## src/rtl/wash_cycle_sequencer.sv

```systemverilog
// -----------------------------------------------------------------------------
// wash_cycle_sequencer
//
// Sequences a washing-machine program. The program has NUM_PHASES timed phases.
// Flow: IDLE -> ARM (ARM_TICKS minute ticks) -> RUN (phases counted down per
// tick) -> DONE (one-cycle pulse) -> IDLE.
//
// At program start, the phase times and the operator selections are captured
// into shadow registers. Later edits therefore cannot disturb a running
// program. A program can be paused by start_op, by the door opening, or by the
// door level reading open. Holding start for HOLD_CYCLES consecutive cycles
// aborts the program from any active state.
//
// Ports
//   clk              system clock
//   reset            asynchronous, active-low reset
//   start_op         one-cycle start/pause pulse
//   start_hold       debounced start level (long press aborts)
//   door_open_op     one-cycle door-opened pulse
//   door_closed      door level, 1 = closed
//   reserve_done_op  one-cycle reservation-expired pulse (starts like start_op)
//   tick             one-cycle minute enable
//   phase_time       minutes for phase k at [k*TIME_W +: TIME_W]
//   water_sel        operator water selection
//   temp_sel         operator temperature selection
//   state            FSM state (IDLE=0 ARM=1 RUN=2 PAUSE=3 DONE=4)
//   phase_idx        current phase index
//   remaining        minutes left in the current phase
//   water_out        water selection latched at program start
//   temp_out         temperature selection latched at program start
//   busy             1 whenever state != IDLE (combinational)
//   done_op          one-cycle completion pulse, coincident with DONE
// -----------------------------------------------------------------------------
module wash_cycle_sequencer #(
   parameter int NUM_PHASES  = 4,
   parameter int TIME_W      = 8,
   parameter int HOLD_CYCLES = 50,
   parameter int ARM_TICKS   = 3
) (
   input  logic                             clk,
   input  logic                             reset,
   input  logic                             start_op,
   input  logic                             start_hold,
   input  logic                             door_open_op,
   input  logic                             door_closed,
   input  logic                             reserve_done_op,
   input  logic                             tick,
   input  logic [NUM_PHASES*TIME_W-1:0]     phase_time,
   input  logic [2:0]                       water_sel,
   input  logic [2:0]                       temp_sel,
   output logic [2:0]                       state,
   output logic [$clog2(NUM_PHASES)-1:0]    phase_idx,
   output logic [TIME_W-1:0]                remaining,
   output logic [2:0]                       water_out,
   output logic [2:0]                       temp_out,
   output logic                             busy,
   output logic                             done_op
);

   localparam int IDX_W  = $clog2(NUM_PHASES);
   localparam int HOLD_W = $clog2(HOLD_CYCLES + 1);
   localparam int ARM_W  = (ARM_TICKS > 1) ? $clog2(ARM_TICKS) : 1;

   localparam logic [ARM_W-1:0]  ARM_LAST  = ARM_W'(ARM_TICKS - 1);
   localparam logic [HOLD_W-1:0] HOLD_LAST = HOLD_W'(HOLD_CYCLES - 1);
   localparam logic [HOLD_W-1:0] HOLD_MAX  = HOLD_W'(HOLD_CYCLES);

   typedef enum logic [2:0] {
      S_IDLE  = 3'd0,
      S_ARM   = 3'd1,
      S_RUN   = 3'd2,
      S_PAUSE = 3'd3,
      S_DONE  = 3'd4
   } state_t;

   state_t                cur_state, nxt_state;
   logic [TIME_W-1:0]     shadow_time [NUM_PHASES];
   logic [ARM_W-1:0]      arm_cnt, nxt_arm_cnt;
   logic [HOLD_W-1:0]     hold_cnt;
   logic [IDX_W-1:0]      nxt_phase;
   logic [TIME_W-1:0]     nxt_remaining;
   logic                  latch_sel;
   logic                  abort;
   logic                  pause_req;
   logic                  first_found, next_found;
   logic [IDX_W-1:0]      first_idx, next_idx;

   assign state     = cur_state;
   assign busy      = (cur_state != S_IDLE);
   assign pause_req = start_op | door_open_op | ~door_closed;

   // The abort fires on the HOLD_CYCLES-th consecutive held cycle, so the
   // state is already IDLE on the cycle after that one.
   assign abort = (cur_state != S_IDLE) && start_hold && (hold_cnt >= HOLD_LAST);

   // Phase search over the shadow times. first_* is the lowest nonzero phase
   // (used when leaving ARM). next_* is the lowest nonzero phase above
   // phase_idx, so zero-time phases are skipped within one cycle. The loop
   // walks downward, so the last hit, which is the lowest index, wins.
   always_comb begin
      first_found = 1'b0;
      first_idx   = '0;
      next_found  = 1'b0;
      next_idx    = '0;
      for (int k = NUM_PHASES - 1; k >= 0; k--) begin
         if (shadow_time[k] != '0) begin
            first_found = 1'b1;
            first_idx   = IDX_W'(k);
            if (k > int'(phase_idx)) begin
               next_found = 1'b1;
               next_idx   = IDX_W'(k);
            end
         end
      end
   end

   // State register
   always_ff @(posedge clk or negedge reset) begin
      if (!reset) begin
         cur_state <= S_IDLE;
      end else begin
         // NOTE: sequential state uses <= so every flop samples pre-edge values.
         cur_state <= nxt_state;
      end
   end

   // Next state and datapath next values. Priority within a cycle is:
   // abort, then door/pause condition, then start_op, then tick.
   always_comb begin
      // NOTE: every output of this block gets a default first, so no latches.
      nxt_state     = cur_state;
      nxt_phase     = phase_idx;
      nxt_remaining = remaining;
      nxt_arm_cnt   = arm_cnt;
      latch_sel     = 1'b0;

      case (cur_state)
         S_IDLE: begin
            if ((start_op || reserve_done_op) && door_closed) begin
               nxt_state   = S_ARM;
               nxt_arm_cnt = '0;
               latch_sel   = 1'b1;
            end
         end

         S_ARM: begin
            if (!door_closed) begin
               nxt_state = S_IDLE;
            end else if (tick) begin
               if (arm_cnt == ARM_LAST) begin
                  nxt_arm_cnt = '0;
                  if (first_found) begin
                     nxt_state     = S_RUN;
                     nxt_phase     = first_idx;
                     nxt_remaining = shadow_time[first_idx];
                  end else begin
                     nxt_state = S_DONE;
                  end
               end else begin
                  nxt_arm_cnt = arm_cnt + 1'b1;
               end
            end
         end

         S_RUN: begin
            if (pause_req) begin
               // A coincident tick is dropped; phase and time stay frozen.
               nxt_state = S_PAUSE;
            end else if (tick) begin
               if (remaining > TIME_W'(1)) begin
                  nxt_remaining = remaining - 1'b1;
               end else if (next_found) begin
                  nxt_phase     = next_idx;
                  nxt_remaining = shadow_time[next_idx];
               end else begin
                  nxt_state     = S_DONE;
                  nxt_remaining = '0;
               end
            end
         end

         S_PAUSE: begin
            if (start_op && door_closed) begin
               nxt_state = S_RUN;
            end
         end

         S_DONE: nxt_state = S_IDLE;

         default: nxt_state = S_IDLE;
      endcase

      if (abort) begin
         nxt_state = S_IDLE;
         latch_sel = 1'b0;
      end

      if (nxt_state == S_IDLE) begin
         nxt_phase     = '0;
         nxt_remaining = '0;
         nxt_arm_cnt   = '0;
      end
   end

   // Datapath and registered outputs
   always_ff @(posedge clk or negedge reset) begin
      if (!reset) begin
         phase_idx <= '0;
         remaining <= '0;
         arm_cnt   <= '0;
         hold_cnt  <= '0;
         done_op   <= 1'b0;
         water_out <= '0;
         temp_out  <= '0;
         // NOTE: the shadow array is reset because it must read zero after reset.
         for (int k = 0; k < NUM_PHASES; k++) begin
            shadow_time[k] <= '0;
         end
      end else begin
         phase_idx <= nxt_phase;
         remaining <= nxt_remaining;
         arm_cnt   <= nxt_arm_cnt;
         done_op   <= (nxt_state == S_DONE);

         if ((cur_state == S_IDLE) || !start_hold) begin
            hold_cnt <= '0;
         end else if (hold_cnt != HOLD_MAX) begin
            hold_cnt <= hold_cnt + 1'b1;
         end

         if (latch_sel) begin
            water_out <= water_sel;
            temp_out  <= temp_sel;
            for (int k = 0; k < NUM_PHASES; k++) begin
               shadow_time[k] <= phase_time[k*TIME_W +: TIME_W];
            end
         end
      end
   end

endmodule

```

## config.mk

```make
export PLATFORM = asap7
export DESIGN_NAME = wash_cycle_sequencer
export DESIGN_NICKNAME = d
export VERILOG_FILES = /design/src/rtl/wash_cycle_sequencer.sv
export SDC_FILE = /design/constraint.sdc
export NUM_CORES = 1
export LEC_CHECK = 0
export BUFFER_PORTS_ARGS = -buffer_cell BUFx2_ASAP7_75t_R
export CAP_MARGIN = 20
export CORE_UTILIZATION = 45
export CORNER = WC
export DETAILED_ROUTE_END_ITERATION = 8
export PLACE_DENSITY = 0.72
export SETUP_SLACK_MARGIN = 40.0
export SLEW_MARGIN = 20
export SYNTH_ARGS = -nofsm -noshare
export SYNTH_HDL_FRONTEND = slang
export SYNTH_SLANG_ARGS = --single-unit
export TNS_END_PERCENT = 10
```

## constraint.sdc

```tcl
# times in ps, capacitances in fF
create_clock -name clk -period 830 [get_ports clk]
set_input_delay 83 -clock clk [delete_from_list [all_inputs] [get_ports clk]]
set_output_delay 83 -clock clk [all_outputs]
set_load 0.5 [all_outputs]
```

; Word level (Yosys, flattened, before mapping)
; Index checks and enable logic that the tools add are counted.
[classes]
order_cmp = 7
reduce_logical = 20
n_addsub = 3
eq_ne = 15
muxes = 69
n_bitwise = 5
[op_table]
columns = op, n
row1 = $mux 8, 13
row2 = $mux 2, 24
row3 = $mux 3, 11
row4 = $bmux 8 s2, 2
row5 = $reduce_bool 8->1, 4
row6 = $ne 3x3->1 const B, 9
row7 = $pmux 8 s2, 1
row8 = $mux 1, 13
row9 = $mux 6, 2
row10 = $pmux 3 s4, 1
row11 = $reduce_and 9->1, 1
row12 = $reduce_bool 3->1, 3
row13 = $gt 8x1->1 const B, 1
row14 = $pmux 2 s2, 2
row15 = $sub 8x1->8 const B, 1
row16 = $reduce_and 7->1, 1
row17 = $add 6x1->6 const B, 1
row18 = $eq 3x2->1 const B, 2
row19 = $ge 3x3->1 const B, 2
row20 = $ge 6x6->1 const B, 1
row21 = $logic_not 3->1, 2
row22 = $ne 6x6->1 const B, 1
row23 = $not 2->3, 2
row24 = $gt 2x2->1 const A, 2
row25 = other kinds (12), 17
[totals]
inputBits = 46
reg_bits = 60

; Logic depth before layout (Yosys ltp)
; Gate-level depths: netlist of the first run.
[logic_depth]
depth_word = 17
ltp_mapped = 9

; Least setup slack after synthesis of the first run
; OpenSTA, ideal clock, no wires.
[synth_path]
path_type = register to register
startpoint = register shadow_time[4] in the netlist's numbering
endpoint = register remaining[3]
path_stages_with_launch = 9
setup_time_ps = 10.9
period_less_slack_ps = 515.5
arrival_ps = 504.6
setup_slack_ps = 314.5
path_cell_list = DFFASRHQNx1 > AND4x1 > NAND2x1 > OR4x1 > AO32x1 > OR4x1 > OA211x2 > AO32x1 > BUFx3
[synth_via]
elab_chain_len = 16
[synth_rtl]
columns = item, line_no
row1 = from (decl), 77  ; logic [TIME_W-1:0] shadow_time [NUM_PHASES];
row2 = "from (signal, indexed assignment)", 235  ; shadow_time[k] <= phase_time[k*TIME_W +: TIME_W];
row3 = $reduce_bool 8->1 (*), 106  ; if (shadow_time[k] != '0) begin
row4 = "parallel branches: the longest is 15 deep, another holds $pmux 3 s4", -
row5 = to (signal assigned), 221  ; remaining <= nxt_remaining;
row6 = to (decl), 53  ; output logic [TIME_W-1:0] remaining,
; Every way passes the cells marked *. The select of a mux whose other input is x is not followed.
; A chain may end at the register's enable or synchronous reset.

; Final worst setup path of the first run
[layout_path]
startpoint = register shadow_time[26] in the netlist's numbering
endpoint = register phase_idx[1]
[layout_via]
elab_chain_len = 11
[layout_rtl]
columns = item, line_no
row1 = $reduce_bool 8->1 (*), 106
row2 = $mux 1, 106
row3 = $mux 3, 152  ; if (first_found) begin
row4 = $mux 3, 150  ; if (arm_cnt == ARM_LAST) begin
row5 = $mux 3, 149  ; end else if (tick) begin
row6 = $mux 3, 147  ; if (!door_closed) begin
row7 = $pmux 3 s4, 137  ; case (cur_state)
row8 = $mux 3, 193  ; if (abort) begin
row9 = $logic_not 3->1, 198  ; if (nxt_state == S_IDLE) begin
row10 = $ne 3x3->1 (no source line) / $reduce_bool 3->1 (equally long branches), -
row11 = $reduce_and 9->1 (no source line), -
row12 = to (signal assigned), 220  ; phase_idx <= nxt_phase;
row13 = to (decl), 52  ; output logic [$clog2(NUM_PHASES)-1:0] phase_idx,
; Every way passes the cells marked *; elsewhere a longest branch is shown, timed or not. The select of a mux whose other input is x is not followed.

==> impl_metrics.ini, run 1 <==
[timing]
clock_skew_ps = 5.39
relSlewSlack_pct = 39.7
setup_viol = 0
period_needed_ps = 562
fin_setup_tns_ps = 0
report.final.slew_viol_count = 0
finalHoldViolCount = 0
rsz0062_at_grt = false
fmax_ghz = 1.78
worst_pin_slew_ps = 193
min_period_over_period_pct = 67.7

[worst_setup_path]
cpMostUsedCell = NAND2x1
cp_slowest_cell = DFFASRHQNx1
worst-path-max-fanout = 14
crit_chain = AND4x1 > NAND2x1 > OR4x1 > AOI21x1 > AO21x1 > NAND2x1 > OA211x2
worstSetupPathType = reg -> reg
endpoint_kind = flop
rrSetupSlack_ps = 268
reg2regPathDepth = 7
cp-start-kind = flop
required_ps = 910
worst_ep_arrival_time_ps = 642
cpPeakStageDelay_ps = 108

[logic_synthesis]
ys_seq_area_share_pct = 41.2
synthXorXnorAreaFrac_pct = 1.77
syn_area_sq_um = 54.3
ys_types = 34
syn_inst = 402
synth_compound_area_share_pct = 25.7
ys_seq_elements = 59
yosys.area_share.simple_pct = 26.1
ys_warn_count = 1
synth_comb_area_leader = simple AND/OR/NAND/NOR gates
syn_avg_cell_area_sq_um = 0.135
synth_fa_ha_area_share_pct = 0

[cells_and_area]
n_antenna_cell = 0
drive_gt1_share_pct = 31.0
syn_to_final_growth_pct = 20.5
n_fill_cell = 666
fin_nets = 569

[global_routing]
grt_pass1_wl_um = 1940
grt_pass1_vias = 4022
grtUsageTotal_pct = 9.02
grt_max_degree = 79
gr-total-overflow = 0

[cts]
clk_latency_ps = 89
cts_resized = 0
hold_buffers = 1
cts_tree = done
cts_buffer_depth = 2
clock-sinks = 59
root_buffer = BUFx4
cts_buffers = 9
cts_htree_levels = 3
cts_setup_buffers = 0
clk_pin_slew_ps = 30

[die]
ios = 67
start_util_pct = 46.1
rows = 40
die_w_um = 13.0
core_sq_um = 118
die_h_um = 13.0
dieArea_sq_um = 169

[power]
power_leakage_nw = 658
power_w = 0.000386
vdd_drop_max_v = 0.00228
powerDensity_nw_per_um2 = 5900

[flow_run]
drv_cap = 0

[drt]
via_count = 4266
ant_nets = 0
drt_iter0_markers = 108
wl_per_cell_um = 2.02
via_per_inst = 7.05
drc_errors = 0
dr.pass1.iters = 4
wl_m4_um = 136
drt_wl_total_um = 1220
wl_m2_um = 441
routed-wl-m3_um = 591

[worst_hold_path]
hold_path_depth = 2
hold_path.class = in -> reg

[place]
hpwl_um = 944
portBuffers = 66
place_congestion = 0.643

[run_status]
status = completed
cell usage after synthesis:
| cell | n | share of area [%] |
|---|---|---|
| AO21x1 | 68 | 11 |
| XOR2x2 | 3 | 0.89 |
| AND2x2 | 19 | 3.1 |
| INVx1 | 27 | 2.2 |
| OR5x2 | 1 | 0.24 |
| AO22x1 | 2 | 0.48 |
| AOI21x1 | 11 | 2.4 |
| OR5x1 | 1 | 0.21 |
| DFFASRHQNx1 | 59 | 41 |
| OA211x2 | 13 | 2.8 |
| XNOR2x2 | 3 | 0.89 |
| AO31x2 | 1 | 0.43 |
| AOI221x1 | 2 | 0.75 |
| INVx2 | 1 | 0.11 |
| OAI21x1 | 4 | 0.86 |
| AND4x1 | 12 | 2.3 |
| OA21x2 | 23 | 4.3 |
| AND3x1 | 18 | 2.9 |
| OR2x2 | 6 | 0.97 |
| AO221x1 | 2 | 0.54 |
| AND4x2 | 5 | 1.1 |
| NOR2x1 | 41 | 6.6 |
| NAND3x1 | 1 | 0.30 |
| NAND2x1 | 17 | 2.7 |
| BUFx2 | 15 | 2.0 |
| OR4x1 | 7 | 1.3 |
| TIEHIx1 | 1 | 0.081 |
| AOI211x1 | 4 | 1.3 |
| OA33x2 | 2 | 0.54 |
| BUFx3 | 5 | 0.81 |
| AO32x1 | 2 | 0.43 |
| AND5x1 | 3 | 0.64 |
| OR3x1 | 22 | 3.5 |
| NAND2x2 | 1 | 0.27 |
per-layer routing:
metal  vias up  track usage, %  share of wire (%)
M1        1616               -                  -
M2        2288            20.8                 36
M3         301            17.6                 48
M4          56            3.11                 11
M5           3            2.92                3.9
M6           2               0               0.25
M7           -               0                  0
state kept, by name, summed over array words and instances (netlist names):
signal	count
remaining	8
hold_cnt	6
state	3
water_out	3
shadow_time	32
arm_cnt	2
phase_idx	2
temp_out	3
path summary, 6_finish.rpt:
check                                 from         endpoint
min in group asynchronous            reset     remaining[2]
hold reg to reg               remaining[2]     remaining[2]
hold / removal                  start_hold      hold_cnt[1]
max in group asynchronous            reset  shadow_time[28]
setup reg to reg           shadow_time[26]     phase_idx[1]
setup / recovery           shadow_time[26]     phase_idx[1]
power breakdown:
part           switching [W]  internal [W]  leakage, nW
clock network      0.0000227     0.0000267         28.1
registers          0.0000357      0.000102          131
logic              0.0000914      0.000106          500
worst max-delay path, delay by kind of cell (launching register included):
family | cells | cell delay [ps]
AOI/OAI and AO/OA | 3 | 224
and+or+nand+nor | 4 | 219
DFF | 1 | 108
area by class of cell:
cell class | count | area (sq um) | share of cell area [%]
multi-input combinational | 294 | 29.1 | 44.5
sequential | 59 | 22.4 | 34.2
timing repair buffer | 72 | 6.18 | 9.45
tie | 59 | 2.58 | 3.94
tap | 80 | 2.33 | 3.57
clock buffer | 12 | 1.50 | 2.30
inverter | 28 | 1.24 | 1.89
clock inverter | 1 | 0.0875 | 0.134
through the flow:
| stage | util (%) | area, sq um | instances | hold slack, ps | setup WS, ps |
|---|---|---|---|---|---|
| final | 55.5 | 65.4 | 605 | 14.4 | 268 |
| after detailed placement | 53.6 | 63.1 | 589 | 92.6 | 285 |
| after floorplan | - | 56.8 | 460 | 54.8 | 315 |
| after global placement | 53.1 | 62.6 | 587 | 105 | 296 |
| after CTS | 55.0 | 64.8 | 603 | 12.3 | 278 |
| after global routing | 55.5 | 65.4 | 605 | 9.36 | 258 |
layout by cell type, fill, tap and decap left out, types with 13 or more instances in the layout:
cell type / instances
AND2x2: 19
AO21x1: 68
OR3x1: 22
NOR2x1: 41
BUFx2: 66
AND3x1: 18
NAND2x1: 17
OA21x2: 23
OA211x2: 13
TIEHIx1: 59
INVx1: 27
DFFASRHQNx1: 59
kinds of logic (layout without fill, tap and decap cells):
| group | count (synthesis) | count (layout) |
|---|---|---|
| xor gates and xnor gates | 6 | 6 |
| buffers and inverters | 48 | 113 |
| and+or+nand+nor | 154 | 154 |
| DFF | 59 | 59 |
| AOI/OAI and AO/OA | 134 | 134 |
| other | 1 | 59 |
Note: power is estimated with default switching activity, not from simulation.
==> inputs of run 2 (changes only) <==
- ABC_AREA: unset -> 1
- PLACE_DENSITY: 0.72 -> 0.74
- clock period: 830 -> 470 ps (I/O delays scaled with it)
==> impl_metrics.ini, run 2 <==
[cells_and_area]
drive_gt1_share_pct = 36.4
mostFrequentLayoutCells = BUFx2 (176), INVx1 (66), NAND2x1 (65)
top_regs = shadow_time x32, remaining x8, hold_cnt x6
syn_to_final_growth_pct = 36.3
post-route-cell-area_sq_um = 82.9
largest_reg_flops = 32
n_fill_cell = 654
layout_commonest_cell = BUFx2
n_antenna_cell = 0
fin_nets = 792
top_register = shadow_time

[timing]
worst_pin_slew_ps = 204
relSlewSlack_pct = 36.3
min_period_over_period_pct = 104
setup_viol = 10
rsz0062_at_grt = true
report.final.slew_viol_count = 0
period_needed_ps = 489
fmax_ghz = 2.05
finalHoldViolCount = 0
fin_setup_tns_ps = -132
fin_ws_ps = -18.6
clock_skew_ps = 6.54

[place]
place_congestion = 0.612
place_area_sq_um = 76.3
portBuffers = 66
hpwl_um = 1070

[cts]
clk_latency_ps = 91
cts_buffers = 9
cts_htree_levels = 3
cts_tree = done
root_buffer = BUFx4
cts_buffer_depth = 2
clk_pin_slew_ps = 31
clock-sinks = 59

[power]
power_leakage_nw = 863
vdd_drop_max_v = 0.00315
powerDensity_nw_per_um2 = 10900
power_w = 0.000903

[worst_setup_path]
cpPeakStageDelay_ps = 103
crit_chain = NAND2x1 > NOR2x1 > NAND2x1 > NOR2x1 > NAND2x1 > INVx1 > NAND2x1 > OAI21x1 > NAND2x2 > AOI21x1 > BUFx6f > NAND2x1 > OAI21x1
path_delay_family = simple AND/OR/NAND/NOR gates
worst_ep_arrival_time_ps = 572
cp_slowest_cell = DFFASRHQNx1
worstSetupPathType = reg -> reg
cpMostUsedCell = NAND2x1
endpoint_kind = flop
worst-path-max-fanout = 8
crit_buf_inv = 2
cp-start-kind = flop
required_ps = 553
rrSetupSlack_ps = -19

[logic_synthesis]
async_flop_share_pct = 100
synth_compound_area_share_pct = 25.8
ys_seq_elements = 59
ys_warn_count = 1
synth_top_area_share_pct = 36.8
ys_top_cells_by_count = NOR2x1 (72), INVx1 (71), NAND2x1 (69), AO21x1 (64), DFFASRHQNx1 (59)
synth_area_leaders = DFFASRHQNx1 (37%), NOR2x1 (10%), NAND2x1 (9.9%)
yosysTopAreaCell = DFFASRHQNx1
synth.most_common_cell = NOR2x1
ys_types = 31
synthXorXnorAreaFrac_pct = 1.32
syn_avg_cell_area_sq_um = 0.124
ys_seq_area_share_pct = 36.8
synth_fa_ha_area_share_pct = 0
synth_comb_area_leader = simple AND/OR/NAND/NOR gates
syn_area_sq_um = 60.8
ys.flop_type = DFFASRHQNx1
syn_inst = 492
yosys.area_share.simple_pct = 28.3

[run_status]
violations = negative setup slack
status = finished, violations left

[die]
core_sq_um = 131
start_util_pct = 46.4
die_w_um = 13.6
die_h_um = 13.6
dieArea_sq_um = 186
rows = 42
ios = 67

[drt]
dr.pass1.iters = 4
drt_iter0_markers = 65
drc_errors = 0
via_per_inst = 6.12
wl_per_cell_um = 1.65
via_count = 5110
drt_wl_total_um = 1370
ant_nets = 0

[global_routing]
grt_pass1_wl_um = 2250
grtUsageTotal_pct = 9.56
gr-total-overflow = 0
grt_max_degree = 78
grt_pass1_vias = 4877

[worst_hold_path]
hold_path.class = in -> async

[flow_run]
drv_cap = 0
-- run 2: stage by stage --
| step | utilization (%) | worst slack [ps] | hold slack, ps | std cells |
|---|---|---|---|---|
| 2_1_floorplan | - | -98.3 | 18.8 | 550 |
| 3_3_place_gp | 58.3 | -12.2 | 83.0 | 771 |
| 3_5_place_dp | 58.3 | -18.1 | 83.4 | 771 |
| 4_1_cts | 62.7 | -9.82 | 5.52 | 834 |
| 5_1_grt | 63.3 | -38.2 | 2.71 | 835 |
| 6_report | 63.3 | -18.6 | 3.20 | 835 |
-- run 2: final timing paths --
kind                                       from         endpoint  depth (start not counted)
worst max-delay path            shadow_time[22]     remaining[1]                         13
worst min-delay path                      reset  shadow_time[17]                          2
worst max register to register  shadow_time[22]     remaining[1]                         13
worst min register to register      hold_cnt[0]      hold_cnt[0]                          1
max in group asynchronous                 reset     remaining[5]                          3
min in group clk                       start_op         state[0]                          4
-- run 2: final cells by class --
type | instances | area (sq um) | area share, %
Clock inverter | 2 | 0.160 | 0.193
Tie cell | 59 | 2.58 | 3.11
Timing Repair Buffer | 199 | 15.6 | 18.9
Tap cell | 84 | 2.45 | 2.95
Clock buffer | 14 | 1.78 | 2.14
Inverter | 75 | 3.46 | 4.17
Sequential cell | 59 | 22.4 | 27.0
Multi-Input combinational cell | 343 | 34.5 | 41.6
-- run 2: kinds of logic (layout without fill, tap and decap cells) --
family	Yosys count	count (layout)
compound gates	150	151
xor+xnor	5	5
buf+inv	90	290
flops	59	59
other cells	1	59
simple gates	187	187
-- run 2: what timing repair did --
| action | 4_1_cts | 5_1_grt |
|---|---|---|
| resized for setup | 11 | 13 |
| pin swaps | 16 | 7 |
| cloned | 1 | 0 |
| hold endpoints to repair | 77 | 0 |
| endpoints found under the setup margin | 37 | 41 |
| setup buffers | 7 | 1 |
| hold buffers | 39 | 0 |
-- run 2: power breakdown --
group | switching (W) | internal [W] | total, W
Clock | 0.0000433 | 0.0000563 | 0.0000997
Combinational | 0.000311 | 0.000276 | 0.000587
Sequential | 0.0000366 | 0.000180 | 0.000216
-- run 2: per-layer routing --
layer,wire (um),GRT usage (%),vias to the layer above
M1,-,-,2032
M2,494,20.7,2725
M4,116,2.27,60
M6,0,0,0
M7,0,0,-
M3,701,20.0,293
M5,61,3.61,0
==> inputs of run 3 (changes only) <==
- CORE_UTILIZATION: 45 -> 53
- PLACE_DENSITY: 0.74 -> 0.84
- RECOVER_POWER: unset -> 50
==> impl_metrics.ini, run 3 (synthesized netlist as in run 2, its figures left out) <==
[worst_setup_path]
crit_cells = 13
worst_ep_arrival_time_ps = 572
required_ps = 551
cpPeakStageDelay_ps = 101
crit_chain = NAND2x1 > NOR2x1 > NAND2x1 > NOR2x1 > NAND2x1 > INVx1 > NAND2x1 > OAI21x1 > NAND2x1 > AOI21x1 > BUFx6f > NAND2x1 > OAI21x1
cp-start-kind = flop
endpoint_kind = flop
cpMostUsedCell = NAND2x1
worst-path-max-fanout = 8
worstSetupPathType = reg -> reg
path_delay_family = simple AND/OR/NAND/NOR gates
reg2regPathDepth = 13
critPathLaunch = shadow_time[19]
r2r-start = shadow_time[19]
crit_buf_inv = 2
cp_slowest_cell = DFFASRHQNx1

[worst_hold_path]
hold_path_depth = 4
min_from = start_op
hold_path.class = in -> reg

[timing]
fin_ws_ps = -20.4
clock_skew_ps = 5.49
worst_pin_slew_ps = 294
setup_viol = 10
fmax_ghz = 2.04
min_period_over_period_pct = 104
finalHoldViolCount = 0
fin_setup_tns_ps = -146
holdWs_ps = 6.47
report.final.slew_viol_count = 0
relSlewSlack_pct = 8.15
rsz0062_at_grt = true
period_needed_ps = 490

[cts]
cts_htree_levels = 3
cts_tree = done
root_buffer = BUFx4
clock-sinks = 59
cts_buffer_depth = 2
clk_latency_ps = 90
clk_pin_slew_ps = 30
cts_buffers = 9

[cells_and_area]
n_antenna_cell = 0
top_register = shadow_time
n_fill_cell = 539
largest_reg_flops = 32
layout_commonest_cell = BUFx2
mostFrequentLayoutCells = BUFx2 (182), NOR2x1 (72), INVx1 (68), NAND2x1 (68), AO21x1 (64)
top_regs = shadow_time x32, remaining x8, hold_cnt x6
drive_gt1_share_pct = 34.4
multiInputGateArea_sq_um = 33.9
regArea_sq_um = 22.4
syn_to_final_growth_pct = 33.5
fin_cells = 826
fin_nets = 790

[flow_run]
drv_cap = 0

[run_status]
violations = negative setup slack
status = finished, violations left

[global_routing]
gr-usage-m3_pct = 23.8
m4_usage_pct = 2.10
grt_max_degree = 78
grtUsageTotal_pct = 10.8
busiest_layer = M3
gr-usage-m2_pct = 22.3
grt_pass1_wl_um = 2290
grt_pass1_vias = 5150
gr-total-overflow = 0

[power]
power_w = 0.000883
vdd_drop_max_v = 0.00464
power_leakage_nw = 819
powerDensity_nw_per_um2 = 10900

[drt]
drt_iter0_markers = 91
wl_per_cell_um = 1.68
ant_nets = 0
dr.pass1.iters = 4
drc_errors = 0
via_per_inst = 6.27
drt_wl_total_um = 1390
via_count = 5178

[die]
die_h_um = 12.7
core_sq_um = 112
ios = 67
rows = 39
dieArea_sq_um = 162
die_w_um = 12.7
start_util_pct = 54.3

[place]
place_congestion = 0.601
dp_cells = 762
hpwl_um = 1100
portBuffers = 66
run 3: changes by cell type in the layout (fill, tap and decap cells not counted), sizes merged:
cell / previous run / this run
BUF: 213 / 211
INV: 77 / 76
run 3: path summary, 6_finish.rpt:
| path | end | slack, ps |
|---|---|---|
| worst max-delay path | remaining[2] | -20 |
| worst min-delay path | state[0] | 6 |
| worst max register to register | remaining[2] | -20 |
| worst min register to register | hold_cnt[0] | 113 |
| max in group asynchronous | shadow_time[13] | 256 |
| min in group asynchronous | remaining[3] | 41 |
run 3: cell type report:
cell class	count	share of cell area, %
clock buffer	14	1.87
multi-input combinational	343	41.7
tap	78	2.80
tie	59	3.18
timing repair buffer	197	18.6
clock inverter	1	0.108
inverter	75	4.22
sequential	59	27.5
run 3: where the power goes:
part,switching [W],internal (W),total (W)
logic,0.000310,0.000269,0.000580
clock network,0.0000410,0.0000450,0.0000860
registers,0.0000369,0.000180,0.000217
total,0.000388,0.000494,0.000883
run 3: layer usage:
metal,share of wire [%],vias up,wire (um)
M5,4.0,0,56
M7,0,-,0
M2,33,2791,453
M4,9.2,55,128
M3,54,305,752
M6,0,0,0
M1,-,2027,-
run 3: worst register-to-register path, delay by kind of cell (launching register included):
kind	cells	stage delay [ps]
AND/OR/NAND/NOR	8	255
AO/OA/AOI/OAI	3	65
flip-flops	1	101
buffers and inverters	2	62
run 3: repair_timing:
item | 4_1_cts | 5_1_grt
endpoints found under the setup margin | 13 | 48
cloned | 0 | 1
hold buffers | 39 | 0
pin swaps | 13 | 10
resized for setup | 5 | 1
setup buffers | 3 | 6
endpoints found under the hold margin | 80 | 0
run 3: per-stage QoR:
stage / setup WS, ps / cell area, sq um / utilization, %
after global placement: -16.5 / 75.8 / 67.7
after CTS: -13.1 / 80.6 / 71.9
after global routing: -38.5 / 81.2 / 72.5
after floorplan: -98.3 / 63.4 / -
after detailed placement: -20.1 / 75.8 / 67.7
final: -20.4 / 81.2 / 72.5
